<file path="src/rtl/img_feeder_if.sv">
// img_feeder_if: valid/ready byte stream carrying packed 1-bit pixels into img_feeder.
interface img_feeder_if #(parameter int BYTE_W = 8);
    logic [BYTE_W-1:0] s_data;
    logic              s_valid;
    logic              s_ready;
    modport master (output s_data, s_valid, input s_ready);
    modport slave  (input s_data, s_valid, output s_ready);
endinterface

</file>
<file path="src/rtl/img_feeder.sv">
// img_feeder: serialises packed pixel words into img_proc as income/video/op,
// optionally preceded by a clear pass over the whole image.
module img_feeder #(
    parameter int IMG_WIDTH  = 256,
    parameter int IMG_HEIGHT = 128,
    parameter int BYTE_W     = 8
) (
    input  logic        clock,
    input  logic        reset,
    input  logic        start,
    input  logic        skip_clear,
    input  logic [2:0]  op_sel,
    img_feeder_if.slave s,
    output logic        video,
    output logic        income,
    output logic [2:0]  op,
    output logic        busy,
    output logic        done
);
    localparam int NPIX = IMG_WIDTH * IMG_HEIGHT;
    localparam int PW   = $clog2(NPIX + 1);
    localparam int BW   = $clog2(BYTE_W + 1);
    localparam logic [2:0] S_RESET = 3'b000;
    localparam logic [2:0] S_READ  = 3'b110;
    typedef enum logic [1:0] {IDLE, CLEAR, LOAD, DONE} state_t;
    state_t            state_q, state_d;
    logic [PW-1:0]     pix_q, pix_d;
    logic [BW-1:0]     left_q, left_d;
    logic [BYTE_W-1:0] sreg_q, sreg_d;
    logic [2:0]        op_q, op_d, lat_q, lat_d;
    logic              video_q, video_d, income_q, income_d, busy_q, busy_d, done_q, done_d;
    logic              last;
    assign last      = pix_q == PW'(NPIX);
    // left_q counts bits still to emit, so the next word is taken while the last bit is on the wire
    assign s.s_ready = state_q == LOAD && left_q == '0 && !last;
    assign video     = video_q;
    assign income    = income_q;
    assign op        = op_q;
    assign busy      = busy_q;
    assign done      = done_q;
    always_comb begin
        state_d  = state_q;
        pix_d    = pix_q;
        left_d   = left_q;
        sreg_d   = sreg_q;
        lat_d    = lat_q;
        op_d     = op_q;
        busy_d   = busy_q;
        video_d  = 1'b0;
        income_d = 1'b0;
        done_d   = 1'b0;
        case (state_q)
            IDLE: begin
                op_d = S_READ;
                if (start) begin
                    lat_d   = op_sel;
                    busy_d  = 1'b1;
                    state_d = skip_clear ? LOAD : CLEAR;
                    op_d    = skip_clear ? op_sel : S_RESET;
                    video_d = !skip_clear;
                    pix_d   = skip_clear ? '0 : PW'(1);
                end
            end
            CLEAR: begin
                state_d = last ? LOAD : CLEAR;
                op_d    = last ? lat_q : S_RESET;
                video_d = !last;
                pix_d   = last ? '0 : pix_q + PW'(1);
            end
            LOAD: begin
                if (last) begin
                    state_d = DONE;
                    done_d  = 1'b1;
                    busy_d  = 1'b0;
                    left_d  = '0;
                end else if (left_q != '0) begin
                    video_d  = 1'b1;
                    income_d = sreg_q[BYTE_W-1];
                    sreg_d   = {sreg_q[BYTE_W-2:0], 1'b0};
                    left_d   = left_q - BW'(1);
                    pix_d    = pix_q + PW'(1);
                end else if (s.s_valid) begin
                    video_d  = 1'b1;
                    income_d = s.s_data[BYTE_W-1];
                    sreg_d   = {s.s_data[BYTE_W-2:0], 1'b0};
                    left_d   = BW'(BYTE_W - 1);
                    pix_d    = pix_q + PW'(1);
                end
            end
            default: begin
                state_d = IDLE;
                op_d    = S_READ;
                pix_d   = '0;
            end
        endcase
    end
    always_ff @(posedge clock or negedge reset) begin
        if (!reset) begin
            state_q  <= IDLE;
            pix_q    <= '0;
            left_q   <= '0;
            sreg_q   <= '0;
            lat_q    <= S_READ;
            op_q     <= S_READ;
            video_q  <= 1'b0;
            income_q <= 1'b0;
            busy_q   <= 1'b0;
            done_q   <= 1'b0;
        end else begin
            state_q  <= state_d;
            pix_q    <= pix_d;
            left_q   <= left_d;
            sreg_q   <= sreg_d;
            lat_q    <= lat_d;
            op_q     <= op_d;
            video_q  <= video_d;
            income_q <= income_d;
            busy_q   <= busy_d;
            done_q   <= done_d;
        end
    end
endmodule
</file>
<file path="src/flat_wrapper.sv">
// flat-port wrapper written by rule: the top's interface ports become plain ports
module img_feeder_flat 
#(
    parameter int IMG_WIDTH  = 256,
    parameter int IMG_HEIGHT = 128,
    parameter int BYTE_W     = 8
)
  (clock, reset, start, skip_clear, op_sel, video, income, op, busy, done, s_s_data, s_s_valid, s_s_ready);
  img_feeder_if #(.BYTE_W(BYTE_W)) s_i ();
  input  logic clock;
  input  logic reset;
  input  logic start;
  input  logic skip_clear;
  input  logic [2:0] op_sel;
  output logic video;
  output logic income;
  output logic [2:0] op;
  output logic busy;
  output logic done;
  input wire logic [$bits(s_i.s_data)-1:0] s_s_data;
  input wire logic [$bits(s_i.s_valid)-1:0] s_s_valid;
  output wire logic [$bits(s_i.s_ready)-1:0] s_s_ready;
  assign s_i.s_data = s_s_data;
  assign s_i.s_valid = s_s_valid;
  assign s_s_ready = s_i.s_ready;
  img_feeder #(.IMG_WIDTH(IMG_WIDTH), .IMG_HEIGHT(IMG_HEIGHT), .BYTE_W(BYTE_W)) u_core (.clock(clock), .reset(reset), .start(start), .skip_clear(skip_clear), .op_sel(op_sel), .s(s_i), .video(video), .income(income), .op(op), .busy(busy), .done(done));
endmodule
</file>
<file path="config.mk">
export PLATFORM = ihp-sg13g2
export DESIGN_NAME = img_feeder_flat
export DESIGN_NICKNAME = d
export VERILOG_FILES = /design/src/rtl/img_feeder_if.sv /design/src/rtl/img_feeder.sv /design/src/flat_wrapper.sv
export SDC_FILE = /design/constraint.sdc
export NUM_CORES = 1
export LEC_CHECK = 0
export BUFFER_PORTS_ARGS = -buffer_cell sg13g2_buf_1
export CAP_MARGIN = 10
export CORE_MARGIN = 25
export CORE_UTILIZATION = 35
export DETAILED_ROUTE_END_ITERATION = 6
export GPL_ROUTABILITY_DRIVEN = 0
export PLACE_DENSITY = 0.5
export SYNTH_ARGS = -nofsm -noshare
export SYNTH_HDL_FRONTEND = slang
export SYNTH_SLANG_ARGS = --single-unit
</file>
<file path="constraint.sdc">
create_clock -name clock -period 3.55 [get_ports clock]
set_input_delay 0.71 -clock clock [delete_from_list [all_inputs] [get_ports clock]]
set_output_delay 0.71 -clock clock [all_outputs]
set_load 0.05 [all_outputs]
</file>
## Word-level counts from Yosys, hierarchy flattened

Cells that the tools add are included.
W data, S select, Z words.

| word-level totals | value |
|---|---|
| flip-flop bits (word level) | 40 |
| input port bits | 16 |
| output and inout bits | 8 |
| logic and storage cells | 71 |

| operators by class | value |
|---|---|
| add/sub/neg operators | 2 |
| eq/ne operators | 7 |
| mux-type cells | 35 |
| bitwise logic cells | 1 |
| reduce and logical (&&, ||, !) cells | 16 |

Operators with widths:

| operator | count |
|---|---|
| $mux W16 | 5 |
| $pmux W16 S3 | 1 |
| $add A16 B1 Y16 const B | 1 |
| $eq A16 B16 Y1 const B | 1 |
| $mux W8 | 2 |
| $mux W1 | 13 |
| $mux W4 | 3 |
| $mux W3 | 3 |
| $pmux W3 S3 | 1 |
| $reduce_and A3 Y1 | 3 |
| $mux W2 | 4 |
| $pmux W2 S3 | 1 |
| $reduce_and A2 Y1 | 3 |
| $logic_not A4 Y1 | 1 |
| $ne A2 B2 Y1 const B | 2 |
| $reduce_bool A2 Y1 | 2 |
| $reduce_bool A4 Y1 | 1 |
| $sub A4 B1 Y4 const B | 1 |
| $ne A3 B3 Y1 const B | 1 |
| $pmux W1 S3 | 1 |
| $reduce_bool A3 Y1 | 1 |
| $eq A2 B1 Y1 const B | 1 |
| $eq A2 B2 Y1 const B | 1 |
| $logic_and A1 B1 Y1 | 2 |
| other kinds (5) | 6 |

## Depth between registers and ports, before layout

Gate-level depths: netlist of the first run.

| logic depth | value |
|---|---|
| word-level depth | 5 |
| mapped depth | 8 |
| mapped depth without buffers | 5 |

## Least setup slack after synthesis of the first run

OpenSTA, ideal clock, no wires.

| timing path | value |
|---|---|
| kind | reg-to-output |
| start point | register u_core.pix_q[14] |
| end point | output s_s_ready |
| arrival time | 941 ps |
| slack | 1899 ps |
| cell stages (with the launch flop) | 6 |
| buffers on the path | 0 |
| cell sequence | dfrbpq_1 -> nor4_2 -> and4_1 -> nand2_1 -> nand2_1 -> nor2_1 |

| on the way | value |
|---|---|
| cells in the longest elaborated chain, start to end | 3 |

RTL lines:

| item | line | RTL |
|---|---|---|
| start: declaration | img_feeder.sv:27 | `logic [PW-1:0] pix_q, pix_d;` |
| start signal: assignment | img_feeder.sv:111 | `pix_q <= pix_d;` |
| $eq A16 B16 Y1 | img_feeder.sv:33 | `assign last = pix_q == PW'(NPIX);` |
| $logic_not A1 Y1 | img_feeder.sv:35 | `assign s.s_ready = state_q == LOAD && left_q == '0 && !last;` |
| $logic_and A1 B1 Y1 | img_feeder.sv:35 |  |
| end: declaration | flat_wrapper.sv:22 | `output wire logic [$bits(s_i.s_ready)-1:0] s_s_ready;` |

No other way between the ends.

## Worst setup path after layout of the first run

| timing path | value |
|---|---|
| start point | register u_core.pix_q[5] |
| end point | output s_s_ready |

The elaborated chain is that of the path after synthesis.

==> key figures, run 1 <==
Die
  • Initial Util: around 36%
  • Io pins: 24
  • Area of the die: 24,990 um2
  • Height of the chip: roughly 160 um
  • Count of standard-cell rows: 28
  • Well tap count: 0
  • Core Area: 11,380 um2
  • Die extent in x: 158.1 um

Job
  • Number of maximum-capacitance constraint violations: 0

Logic synthesis
  • Yosys cell types: 28
  • Xor-xnor portion of the synthesized cell area: 0%
  • Mux contribution to synthesized area: roughly 8.9%
  • Largest family of logic cells by synthesized area: simple AND/OR/NAND/NOR gates
  • Number of register bits inferred by synthesis: 39
  • Area fraction in compound gates after synthesis: 18.67%
  • Syn Area/Cell: around 16 um2
  • Count of synthesis-stage warnings from yosys: 1
  • Count of mapped cells out of synthesis: 248
  • Cell Area, Synth: 4090 um2
  • Sequential-to-total area share from yosys stat: 46.72%
  • Net count after synthesis: between 200 and 300
  • Simple-Gate Fraction of Synth Area: about a fifth

Cells and area
  • # nets final: 304
  • Proportion of layout cells with a drive suffix above 1: under 10%
  • Fill count: 731
  • Area growth, synth to finish: 6.699%
  • Non-Filler Instances: around 290
  • Area taken by multi-input logic gates: slightly below 2000 um2
  • Sequential standard cell area: ~1900 um2
  • Antenna Diode Count: 0

Place
  • Hpwl dp: roughly 5700 um
  • Placed instance count: about 280
  • Port Buffer Count: 23

Route
  • Metal2 Wirelength: between 3000 and 4000 um
  • Metal4 wire len: 115 um
  • Number of nets with antenna violations after detailed routing: 0
  • Total Metal3 wirelength after detailed routing: about 3600 um
  • DR vias: about 1,900
  • Initial DRC count: 131
  • Detail-routed net length per standard cell: 26.55 um
  • DR DRC count: 0
  • Vias per std cell: between 6 and 7
  • TritonRoute pass-1 iters: 4
  • Total wire length after detailed routing: approximately 7600 um

STA
  • Relative slew margins: 80.92%
  • Final count of negative-setup-slack endpoints: 0
  • Worst-Margin Slew: 0.4784 ns
  • Number of max-fanout violations in the final report: 0
  • Period Utilization, post-route: ~62%
  • Fin Clk Skew: roughly 0.005 ns
  • Post-layout min period: between 2 and 2.5 ns
  • Max Clock Freq: about 450 MHz
  • Unrepaired setup endpoints after global routing: false
  • Number of endpoints with negative hold slack in the final report: 0
  • WHS: between 0.2 and 0.3 ns
  • Final sum of negative setup slack: 0 ns
  • Pins over their slew limit: 0

Clocking
  • Max H-tree Level: 3
  • Resized cells post-CTS: 0
  • Clock tree from TritonCTS: built
  • Postcts setup bufs: 0
  • Number of buffers created by CTS: 9
  • CTS Root Buffer Type: buf_4
  • Hold_buf cts: 0
  • Clock Path Buffers: 2
  • Clock sinks: 39
  • Clock Pin Slew Worst Setup and Hold Paths: about 0.04 ns
  • Clock insertion delay at the later pin of the skew report: between 0.2 and 0.25 ns

Critical path
  • Worst reg2reg path startpoint: u_core.pix_q[5]$_DFFE_PN0P_
  • Cells on worst reg2reg path: 7
  • Crit Reg-Reg Endpoint: u_core.pix_q[6]$_DFFE_PN0P_
  • Startpoint class of the critical path: flop
  • Crit Path Category: flop to primary output
  • Reg2Reg Setup Slack: 1.77 ns
  • Data required time of the worst path: approximately 2.8 ns
  • Critical path, cell by cell: nor4_1 -> and2_1 -> nand2_1 -> nand2_1 -> nor2_1 -> buf_1
  • Crit-path most repeated cell: nand2_1
  • Crit-path leading delay family: simple AND/OR/NAND/NOR gates
  • Master of the slowest instance on the critical path: nor4_1
  • Worst path max stage delay: around 0.28 ns
  • Crit. Startpoint: u_core.pix_q[5]$_DFFE_PN0P_
  • Maximum fanout encountered on the critical timing path: 8
  • Crit path DAT: between 1 and 1.5 ns
  • Worst Setup EP: s_s_ready
  • Crit end category: primary output
  • Critical path depth: 6
  • Crit path buffers/inverters: 1

Global routing
  • Aggregate global routing overflow: 0
  • Maximum number of pins on one net before global-route repair: 9
  • Number of antenna violations at the first check in global routing: 0
  • Global-route total usage across every layer: between 4 and 5%
  • First-pass GRT wire length: approximately 12,000 um
  • Vias in the first global route: ~2,000

Power
  • Peak supply drop: 3.385 mV
  • Leakage power figure: between 400 and 500 nW
  • Pwr Total: ~1.6 mW
  • Total power divided by cell area: around 360 nW/um2

Outcome
  • Run status: finished clean

Min path
  • Class of the worst hold path: flop to flop
## routing by layer
metal / share of wire, % / global-route usage [%] / up-vias
Metal2: 51 / 10.61 / 894
Metal1: - / - / 992
Metal4: 1.5 / 0.07431 / 0
Metal5: 0 / 0 / -
Metal3: 47 / 7.323 / 20
## area by class of cell
cell class | count | area share, %
Inverter | 10 | 1.247
Multi-Input combinational cell | 186 | 44.86
Clock inverter | 1 | 0.1247
Timing Repair Buffer | 42 | 6.985
Clock buffer | 9 | 2.994
Sequential cell | 39 | 43.78
## registers in the layout (all words and copies together), names as in the netlist, 2 cells and up
register	cells
u_core.lat_q	3
u_core.left_q	4
u_core.op	3
u_core.pix_q	16
u_core.sreg_q	7
u_core.state_q	2
## cell usage after synthesis (all sizes together)
cell,number,area share (%)
dfrbpq,39,47
o21ai,30,6.7
nand2,28,5.0
a21oi,21,5.2
mux2,20,8.9
nor2,15,2.7
buf,13,4.1
a21o,12,3.7
inv,10,1.3
nand3,10,2.2
nand2b,9,2.0
and2,6,1.3
a221oi,5,1.8
a22oi,5,1.3
nor4,5,1.9
nand4,4,1.1
nor2b,4,0.89
nor3,4,0.89
and4,3,1.1
and3,2,0.62
or2,2,0.44
nand3b,1,0.31
## how the worst min path moves through the flow
| stage | from | slack, ns | to | cells past startpoint |
|---|---|---|---|---|
| global route | u_core.op[0]$_DFFE_PN0N_ | 0.31 | u_core.op[0]$_DFFE_PN0N_ | 2 |
| detailed placement | u_core.op[0]$_DFFE_PN0N_ | 0.28 | u_core.op[0]$_DFFE_PN0N_ | 2 |
| floorplan | u_core.lat_q[1]$_DFFE_PN1P_ | 0.26 | u_core.lat_q[1]$_DFFE_PN1P_ | 2 |
| global placement | u_core.op[0]$_DFFE_PN0N_ | 0.28 | u_core.op[0]$_DFFE_PN0N_ | 2 |
| CTS | u_core.op[0]$_DFFE_PN0N_ | 0.29 | u_core.op[0]$_DFFE_PN0N_ | 2 |
| finish | u_core.op[0]$_DFFE_PN0N_ | 0.29 | u_core.op[0]$_DFFE_PN0N_ | 2 |
## report_power, final
part	switching, mW	internal, mW
Sequential	0.0479	0.754
Clock	0.102	0.0938
Combinational	0.361	0.214
## placed cells by master (no fill, tap or decap), drive strengths merged
cell,netlist,final
dfrbpq,39,39
mux2,20,20
or2,2,2
nand2b,9,9
nand3,10,10
nand4,4,4
a21oi,21,21
nand2,28,28
nand3b,1,1
nor4,5,5
a21o,12,12
o21ai,30,30
a221oi,5,5
buf,13,51
a22oi,5,5
inv,10,11
and4,3,3
and3,2,2
nor2b,4,4
nor3,4,4
nor2,15,15
and2,6,6
## tightest hold or removal path: cells and delay by family, from the launching register on
kind | cells | cell delay [ns]
flip-flops | 1 | 0.18
AO/OA/AOI/OAI | 1 | 0.04
AND/OR/NAND/NOR | 1 | 0.04
## logic make-up (layout without fill, tap and decap cells)
logic type	count (synthesis)	count (layout)
flops	39	39
simple gates	93	93
buf+inv	23	62
compound gates	73	73
mux	20	20
## per-stage QoR
step / util (%) / area [um2] / setup WS, ns
3_3_place_gp: 37.15 / 4228 / 1.600
6_report: 38.35 / 4364 / 1.346
4_1_cts: 38.35 / 4364 / 1.328
3_5_place_dp: 37.15 / 4228 / 1.597
2_1_floorplan: - / 4090 / 1.899
5_1_grt: 38.35 / 4364 / 1.165
Note: power is estimated with default switching activity, not from simulation.
==> run 2, diff against run 1 <==
--- a/config.mk
+++ b/config.mk
@@ -5,13 +5,14 @@
 export SDC_FILE = /design/constraint.sdc
 export NUM_CORES = 1
 export LEC_CHECK = 0
+export ABC_AREA = 1
 export BUFFER_PORTS_ARGS = -buffer_cell sg13g2_buf_1
 export CAP_MARGIN = 10
 export CORE_MARGIN = 25
 export CORE_UTILIZATION = 35
 export DETAILED_ROUTE_END_ITERATION = 6
 export GPL_ROUTABILITY_DRIVEN = 0
-export PLACE_DENSITY = 0.5
+export PLACE_DENSITY = 0.51
 export SYNTH_ARGS = -nofsm -noshare
 export SYNTH_HDL_FRONTEND = slang
 export SYNTH_SLANG_ARGS = --single-unit
==> constraint.sdc (replaced) <==
create_clock -name clock -period 2.3 [get_ports clock]
set_input_delay 0.46 -clock clock [delete_from_list [all_inputs] [get_ports clock]]
set_output_delay 0.46 -clock clock [all_outputs]
set_load 0.05 [all_outputs]
==> key figures, run 2 <==
Critical path
  • Worst reg2reg path startpoint: u_core.pix_q[10]$_DFFE_PN0P_
  • Crit path DAT: 1.17 ns (-0.32 ns)
  • Crit end category: primary output
  • Master of the slowest instance on the critical path: dfrbpq_1
  • Crit. Startpoint: u_core.pix_q[10]$_DFFE_PN0P_
  • Data required time of the worst path: 1.84 ns (-1.00 ns)
  • Maximum fanout encountered on the critical timing path: 5 (-3)
  • Startpoint class of the critical path: flop
  • Critical path, cell by cell: inv_1 -> nand4_1 -> nor2_1 -> nand2_1 -> nand2_1 -> nor2_1 -> buf_1
  • Crit-path leading delay family: simple AND/OR/NAND/NOR gates
  • Crit Path Category: flop to primary output
  • Worst path max stage delay: 0.18 ns (-0.10 ns)
  • Crit path buffers/inverters: 2 (+1)

Logic synthesis
  • Share of the synthesized area in the top cell type: 54.36% (+7.6 points)
  • Count of synthesis-stage warnings from yosys: 1 (unchanged)
  • Cell types with the highest counts after synthesis: dfrbpq_1, inv_1, nand2_1
  • Post-synthesis cell type with the largest combined area: dfrbpq_1
  • Number of register bits inferred by synthesis: 39 (unchanged)
  • Yosys cell types: 22 (-21%)
  • Syn Area/Cell: 14.96 um2 (-9.3%)
  • Top cells by area in the synthesized netlist: dfrbpq_1, o21ai_1, nand2_1
  • Net count after synthesis: 251 (-4.9%)
  • Cell Area, Synth: 3514 um2 (-14%)
  • Sequential-to-total area share from yosys stat: 54.36% (+7.6 points)
  • Primary FF master, synth: dfrbpq_1
  • Count of mapped cells out of synthesis: 235 (-5.2%)

Clocking
  • Clock sinks: 39 (unchanged)
  • Clock Path Buffers: 2 (unchanged)
  • Hold_buf cts: 0 (unchanged)
  • Clock insertion delay at the later pin of the skew report: 0.23 ns (about the same)
  • Clock Pin Slew Worst Setup and Hold Paths: 0.04 ns (about the same)
  • Max H-tree Level: 3 (unchanged)
  • Number of buffers created by CTS: 9 (unchanged)
  • Clock tree from TritonCTS: built
  • Resized cells post-CTS: 0 (unchanged)
  • Postcts setup bufs: 0 (unchanged)
  • CTS Root Buffer Type: buf_4

Die
  • Core Area: 9765 um2 (-14%)
  • Well tap count: 0 (unchanged)
  • Io pins: 24 (unchanged)
  • Initial Util: 35.99% (+0.053 points)
  • Count of standard-cell rows: 26 (-7.1%)
  • Height of the chip: 150.2 um (-5.0%)
  • Area of the die: 22,560 um2 (-9.7%)
  • Die extent in x: 150.2 um (-5.0%)

STA
  • Post-layout min period: approximately 1.6 ns
  • Fin Clk Skew: 0.005190 ns (+0.0002119 ns)
  • Unrepaired setup endpoints after global routing: false
  • Max Clock Freq: slightly above 600 MHz
  • Pins over their slew limit: 0 (unchanged)
  • Final count of negative-setup-slack endpoints: 0 (unchanged)
  • Number of endpoints with negative hold slack in the final report: 0 (unchanged)
  • Period Utilization, post-route: around 71%
  • WHS: 0.2912 ns (+0.004980 ns)
  • Worst-Margin Slew: 0.3248 ns (-0.1536 ns)
  • Number of max-fanout violations in the final report: 0 (unchanged)
  • Relative slew margins: 87.05% (+6.1 points)
  • Final sum of negative setup slack: 0 ns (unchanged)

Power
  • Peak supply drop: 9.626 mV (+180%)
  • P_sw: 627.8 uW (+23%)
  • Leakage power figure: 377.1 nW (-17%)
  • Total power divided by cell area: 548.6 nW/um2 (+52%)
  • Internal portion of total power: 1.490 mW (+40%)
  • Power share of the combinational group: 28.8% (-7.8 points)
  • Sequential group share of total power: 57.3% (+6.3 points)
  • Net Sw Frac: 29.64% (-2.8 points)
  • Pwr Total: 2.118 mW (+35%)
  • Part of the total power dissipated in the clock network: 13.9% (+1.4 points)

Cells and area
  • Antenna Diode Count: 0 (unchanged)
  • Area growth, synth to finish: 9.861%
  • Sequential standard cell area: 1911 um2 (unchanged)
  • Util after Layout: 39.54% (+1.2 points)
  • Most frequent standard cell in the layout excluding fill and tap cells: inv_1
  • Max reg flops: 16 (unchanged)
  • Top Registers: u_core.pix_q: 16 flops, u_core.sreg_q: 7 flops, u_core.left_q: 4 flops
  • Non-Filler Instances: 275 (-4.2%)
  • Proportion of layout cells with a drive suffix above 1: 6.909% (+1.7 points)
  • # nets final: 292 (-3.9%)
  • Register name with the most flops: u_core.pix_q
  • Top library cells by usage in the layout, fill and taps aside: inv_1, dfrbpq_1, nand2_1
  • Area taken by multi-input logic gates: 1348 um2 (-31%)
  • Fill count: 647 (-11%)

Route
  • Metal4 wire len: 78 um (-32%)
  • Number of nets with antenna violations after detailed routing: 0 (unchanged)
  • DR vias: 1,606 (-16%)
  • Initial DRC count: 97 (-26%)
  • DR DRC count: 0 (unchanged)
  • Metal2 Wirelength: 3363 um (-14%)
  • TritonRoute pass-1 iters: 4 (unchanged)
  • Total wire length after detailed routing: 6020 um (-21%)
  • Vias per std cell: 5.840 (-12%)
  • Detail-routed net length per standard cell: 21.89 um (-18%)
  • Total Metal3 wirelength after detailed routing: 2577 um (-28%)

Global routing
  • Global-route total usage across every layer: 4.112% (-0.30 points)
  • Number of antenna violations at the first check in global routing: 0 (unchanged)
  • Aggregate global routing overflow: 0 (unchanged)
  • First-pass GRT wire length: 10,000 um (-19%)
  • Maximum number of pins on one net before global-route repair: 9 (unchanged)
  • Vias in the first global route: 1,751 (-13%)

Job
  • Number of maximum-capacitance constraint violations: 0 (unchanged)

Min path
  • Class of the worst hold path: flop to flop
  • Startpoint of the tightest hold check path: u_core.left_q[3]$_DFFE_PN0P_

Place
  • Placed instance count: 265 (-4.3%)
  • Port Buffer Count: 23 (unchanged)
  • Hpwl dp: 4757 um (-16%)

Outcome
  • Run status: finished clean
## run 2: cell types whose count changed after synthesis, sizes merged, moves of 4 or more
cell / delta
a21o: -12
a221oi: -4
and2: -6
buf: -10
inv: +31
mux2: -19
nand2: +8
nand2b: -6
nand3: +6
nor2: +8
nor3: +5
nor4: -4
## run 2: cell type report
class	instances	share of cell area, %
flip-flops and latches	39	49.48
multi-input cells	152	34.92
repair buffers	33	6.203
inverters	41	5.874
clock buffers	9	3.383
clock inverters	1	0.1410
## run 2: worst paths after layout
kind,to,slack (ns),cells past startpoint
min in group asynchronous,u_core.state_q[1]$_DFFE_PN0P_,0.51,1
worst min-delay path,u_core.left_q[3]$_DFFE_PN0P_,0.29,1
worst min register to register,u_core.left_q[3]$_DFFE_PN0P_,0.29,1
max in group asynchronous,u_core.sreg_q[4]$_DFFE_PN0P_,1.26,3
worst max register to register,u_core.pix_q[7]$_DFFE_PN0P_,0.74,12
worst max-delay path,s_s_ready,0.67,7
## run 2: through the flow
stage          area [um2]  worst slack [ns]
3_3_place_gp         3725            0.7029
6_report             3861            0.6663
3_5_place_dp         3725            0.6765
4_1_cts              3861            0.6192
5_1_grt              3861            0.5073
2_1_floorplan        3514             1.000
## run 2: logic make-up after synthesis
group	after synthesis	synth area share, %
compound gates	53	13.94
flops	39	54.36
simple gates	98	23.90
buf+inv	44	7.279
mux	1	0.5163
## run 2: per-layer routing
| metal | global-route usage [%] | vias to the layer above | share of wire [%] |
|---|---|---|---|
| Metal4 | 0 | 0 | 1.3 |
| Metal2 | 10.74 | 699 | 56 |
| Metal3 | 6.233 | 20 | 43 |
| Metal5 | 0 | - | 0 |
| Metal1 | - | 887 | - |
## run 2: power by group through the flow
stage,Sequential (mW),Combinational (mW),Clock [mW]
floorplan,1.24,0.439,0
global placement,1.22,0.617,0
detailed placement,1.23,0.612,0
CTS,1.22,0.617,0.306
global route,1.23,0.701,0.333
finish,1.21,0.610,0.294
==> run 3, diff against run 2 <==
==> constraint.sdc (replaced) <==
create_clock -name clock -period 1.6 [get_ports clock]
set_input_delay 0.32 -clock clock [delete_from_list [all_inputs] [get_ports clock]]
set_output_delay 0.32 -clock clock [all_outputs]
set_load 0.05 [all_outputs]
==> key figures, run 3 (synthesis results as in run 2) <==
Outcome
  • Run status: finished clean

STA
  • Period Utilization, post-route: between 90% and 100%
  • Max Clock Freq: ~690 MHz
  • Number of max-fanout violations in the final report: 0 (unchanged)
  • Post-layout min period: approximately 1.5 ns
  • Worst-Margin Slew: 0.2657 ns (-0.05910 ns)
  • Pins over their slew limit: 0 (unchanged)
  • Final count of negative-setup-slack endpoints: 0 (unchanged)
  • Worst-case setup margin in the final layout: 0.1406 ns (-0.5257 ns)
  • Relative slew margins: 89.40% (+2.4 points)
  • Number of endpoints with negative hold slack in the final report: 0 (unchanged)
  • Final sum of negative setup slack: 0 ns (unchanged)
  • Fin Clk Skew: 0.004944 ns (-0.0002460 ns)

Die
  • Die extent in x: 150.2 um (unchanged)
  • Io pins: 24 (unchanged)
  • Core Area: 9765 um2 (unchanged)
  • Initial Util: 35.99% (unchanged)
  • Height of the chip: 150.2 um (unchanged)
  • Area of the die: 22,560 um2 (unchanged)
  • Well tap count: 0 (unchanged)
  • Count of standard-cell rows: 26 (unchanged)

Cells and area
  • # nets final: 298 (+2.1%)
  • Antenna Diode Count: 0 (unchanged)
  • Top Registers: u_core.pix_q: 16 flops, u_core.sreg_q: 7 flops, u_core.left_q: 4 flops
  • Max reg flops: 16 (unchanged)
  • Layout Cell Area excl Fill: 3914 um2 (+1.4%)
  • Proportion of layout cells with a drive suffix above 1: 8.541% (+1.6 points)
  • Top library cells by usage in the layout, fill and taps aside: inv_1, dfrbpq_1, buf_1
  • Area growth, synth to finish: 11.36%
  • Register name with the most flops: u_core.pix_q

Place
  • Post-Place Cell Area: 3756 um2 (+0.83%)
  • Port Buffer Count: 23 (unchanged)
  • Placement-stage worst setup slack: 0.1597 ns (-0.5168 ns)
  • Hpwl dp: 4880 um (+2.6%)

Route
  • Number of nets with antenna violations after detailed routing: 0 (unchanged)
  • TritonRoute pass-1 iters: 5 (+1)
  • Total Metal3 wirelength after detailed routing: 2734 um (+6.1%)
  • DR vias: 1,625 (+1.2%)
  • Detail-routed net length per standard cell: 21.91 um (about the same)
  • Highest metal layer with signal wires: Metal4
  • Initial DRC count: 67 (-31%)
  • Vias per std cell: 5.783 (-0.98%)
  • Metal2 Wirelength: 3356 um (-0.21%)
  • DR DRC count: 0 (unchanged)
  • Metal4 wire len: 66 um (-15%)
  • Total wire length after detailed routing: 6157 um (+2.3%)

Critical path
  • Reg2Reg Setup Slack: 0.18 ns (-0.56 ns)
  • Cells on worst reg2reg path: 12 (unchanged)
  • Startpoint class of the critical path: flop
  • Data required time of the worst path: 1.28 ns (-0.56 ns)
  • Crit end category: primary output
  • Worst reg2reg path startpoint: u_core.pix_q[5]$_DFFE_PN0P_
  • Maximum fanout encountered on the critical timing path: 4 (-1)
  • Crit Reg-Reg Endpoint: u_core.pix_q[8]$_DFFE_PN0P_
  • Crit Path Category: flop to primary output
  • Crit path DAT: 1.14 ns (-0.03 ns)

Power
  • Leakage power figure: 373.4 nW (-0.99%)
  • Peak supply drop: 6.527 mV (-32%)
  • Pwr Total: 3.063 mW (+45%)
  • Total power divided by cell area: 782.6 nW/um2 (+43%)

Clocking
  • Clock Pin Slew Worst Setup and Hold Paths: 0.04 ns (about the same)
  • Clock Path Buffers: 2 (unchanged)
  • Clock sinks: 39 (unchanged)
  • Max H-tree Level: 3 (unchanged)
  • Clock tree from TritonCTS: built
  • Hold_buf cts: 0 (unchanged)
  • Clock insertion delay at the later pin of the skew report: 0.22 ns (about the same)
  • Number of buffers created by CTS: 9 (unchanged)
  • CTS Root Buffer Type: buf_4

Min path
  • Hold path depth: 2 (+1)
  • Capture endpoint of the worst hold path: u_core.lat_q[1]$_DFFE_PN1P_
  • Startpoint of the tightest hold check path: op_sel[1]
  • Class of the worst hold path: input port to flop

Global routing
  • Aggregate global routing overflow: 0 (unchanged)
  • Number of antenna violations at the first check in global routing: 0 (unchanged)
  • Vias in the first global route: 1,749 (-0.11%)
  • Global-route total usage across every layer: 4.144% (+0.032 points)
  • First-pass GRT wire length: 10,150 um (+1.5%)
  • Maximum number of pins on one net before global-route repair: 9 (unchanged)

Job
  • Number of maximum-capacitance constraint violations: 0 (unchanged)
==> run 3: repair_timing <==
item	in CTS	in global routing
resized for setup	0	4
endpoints found under the setup margin	0	13
setup buffers	0	2
==> run 3: how the worst max path moves through the flow <==
stage	start	end	slack, ns	cells past startpoint
floorplan	u_core.pix_q[1]$_DFFE_PN0P_	u_core.pix_q[14]$_DFFE_PN0P_	0.38	11
global placement	u_core.pix_q[10]$_DFFE_PN0P_	u_core.pix_q[2]$_DFFE_PN0P_	0.18	11
detailed placement	u_core.pix_q[8]$_DFFE_PN0P_	u_core.pix_q[13]$_DFFE_PN0P_	0.16	10
CTS	u_core.pix_q[5]$_DFFE_PN0P_	s_s_ready	0.08	7
global route	u_core.pix_q[5]$_DFFE_PN0P_	u_core.pix_q[7]$_DFFE_PN0P_	-0.03	12
finish	u_core.pix_q[5]$_DFFE_PN0P_	s_s_ready	0.14	7
==> run 3: metal layers <==
metal	vias to the layer above	global-route usage, %
Metal1	897	-
Metal2	708	10.05
Metal3	20	6.869
Metal4	0	0
Metal5	-	0
==> run 3: critical path: stages (launching register included) <==
cell and delay, ns:
dfrbpq_1 0.21, inv_1 0.07, nand4_1 0.10, nor4_1 0.14, nand2_1 0.12, nand2_1 0.10
nor2_1 0.05, buf_2 0.14
==> run 3: stage by stage <==
| stage | hold WS, ns | utilization [%] | cells |
|---|---|---|---|
| 2_1_floorplan | 0.2649 | - | 235 |
| 3_3_place_gp | 0.2778 | 38.46 | 269 |
| 3_5_place_dp | 0.2805 | 38.46 | 269 |
| 4_1_cts | 0.2446 | 39.86 | 279 |
| 5_1_grt | 0.2513 | 40.08 | 281 |
| 6_report | 0.2642 | 40.08 | 281 |
==> run 3: area by class of cell <==
cell class,count,area [um2]
clock inverters,1,5.443
inverters,41,228.6
flip-flops and latches,39,1911
repair buffers,39,290.3
multi-input cells,152,1348
clock buffers,9,130.6
fillers,648,5851
==> run 3: power breakdown <==
part	internal (mW)	switching (mW)
combinational	0.279	0.621
sequential	1.67	0.0707
clock	0.208	0.211
total	2.16	0.903
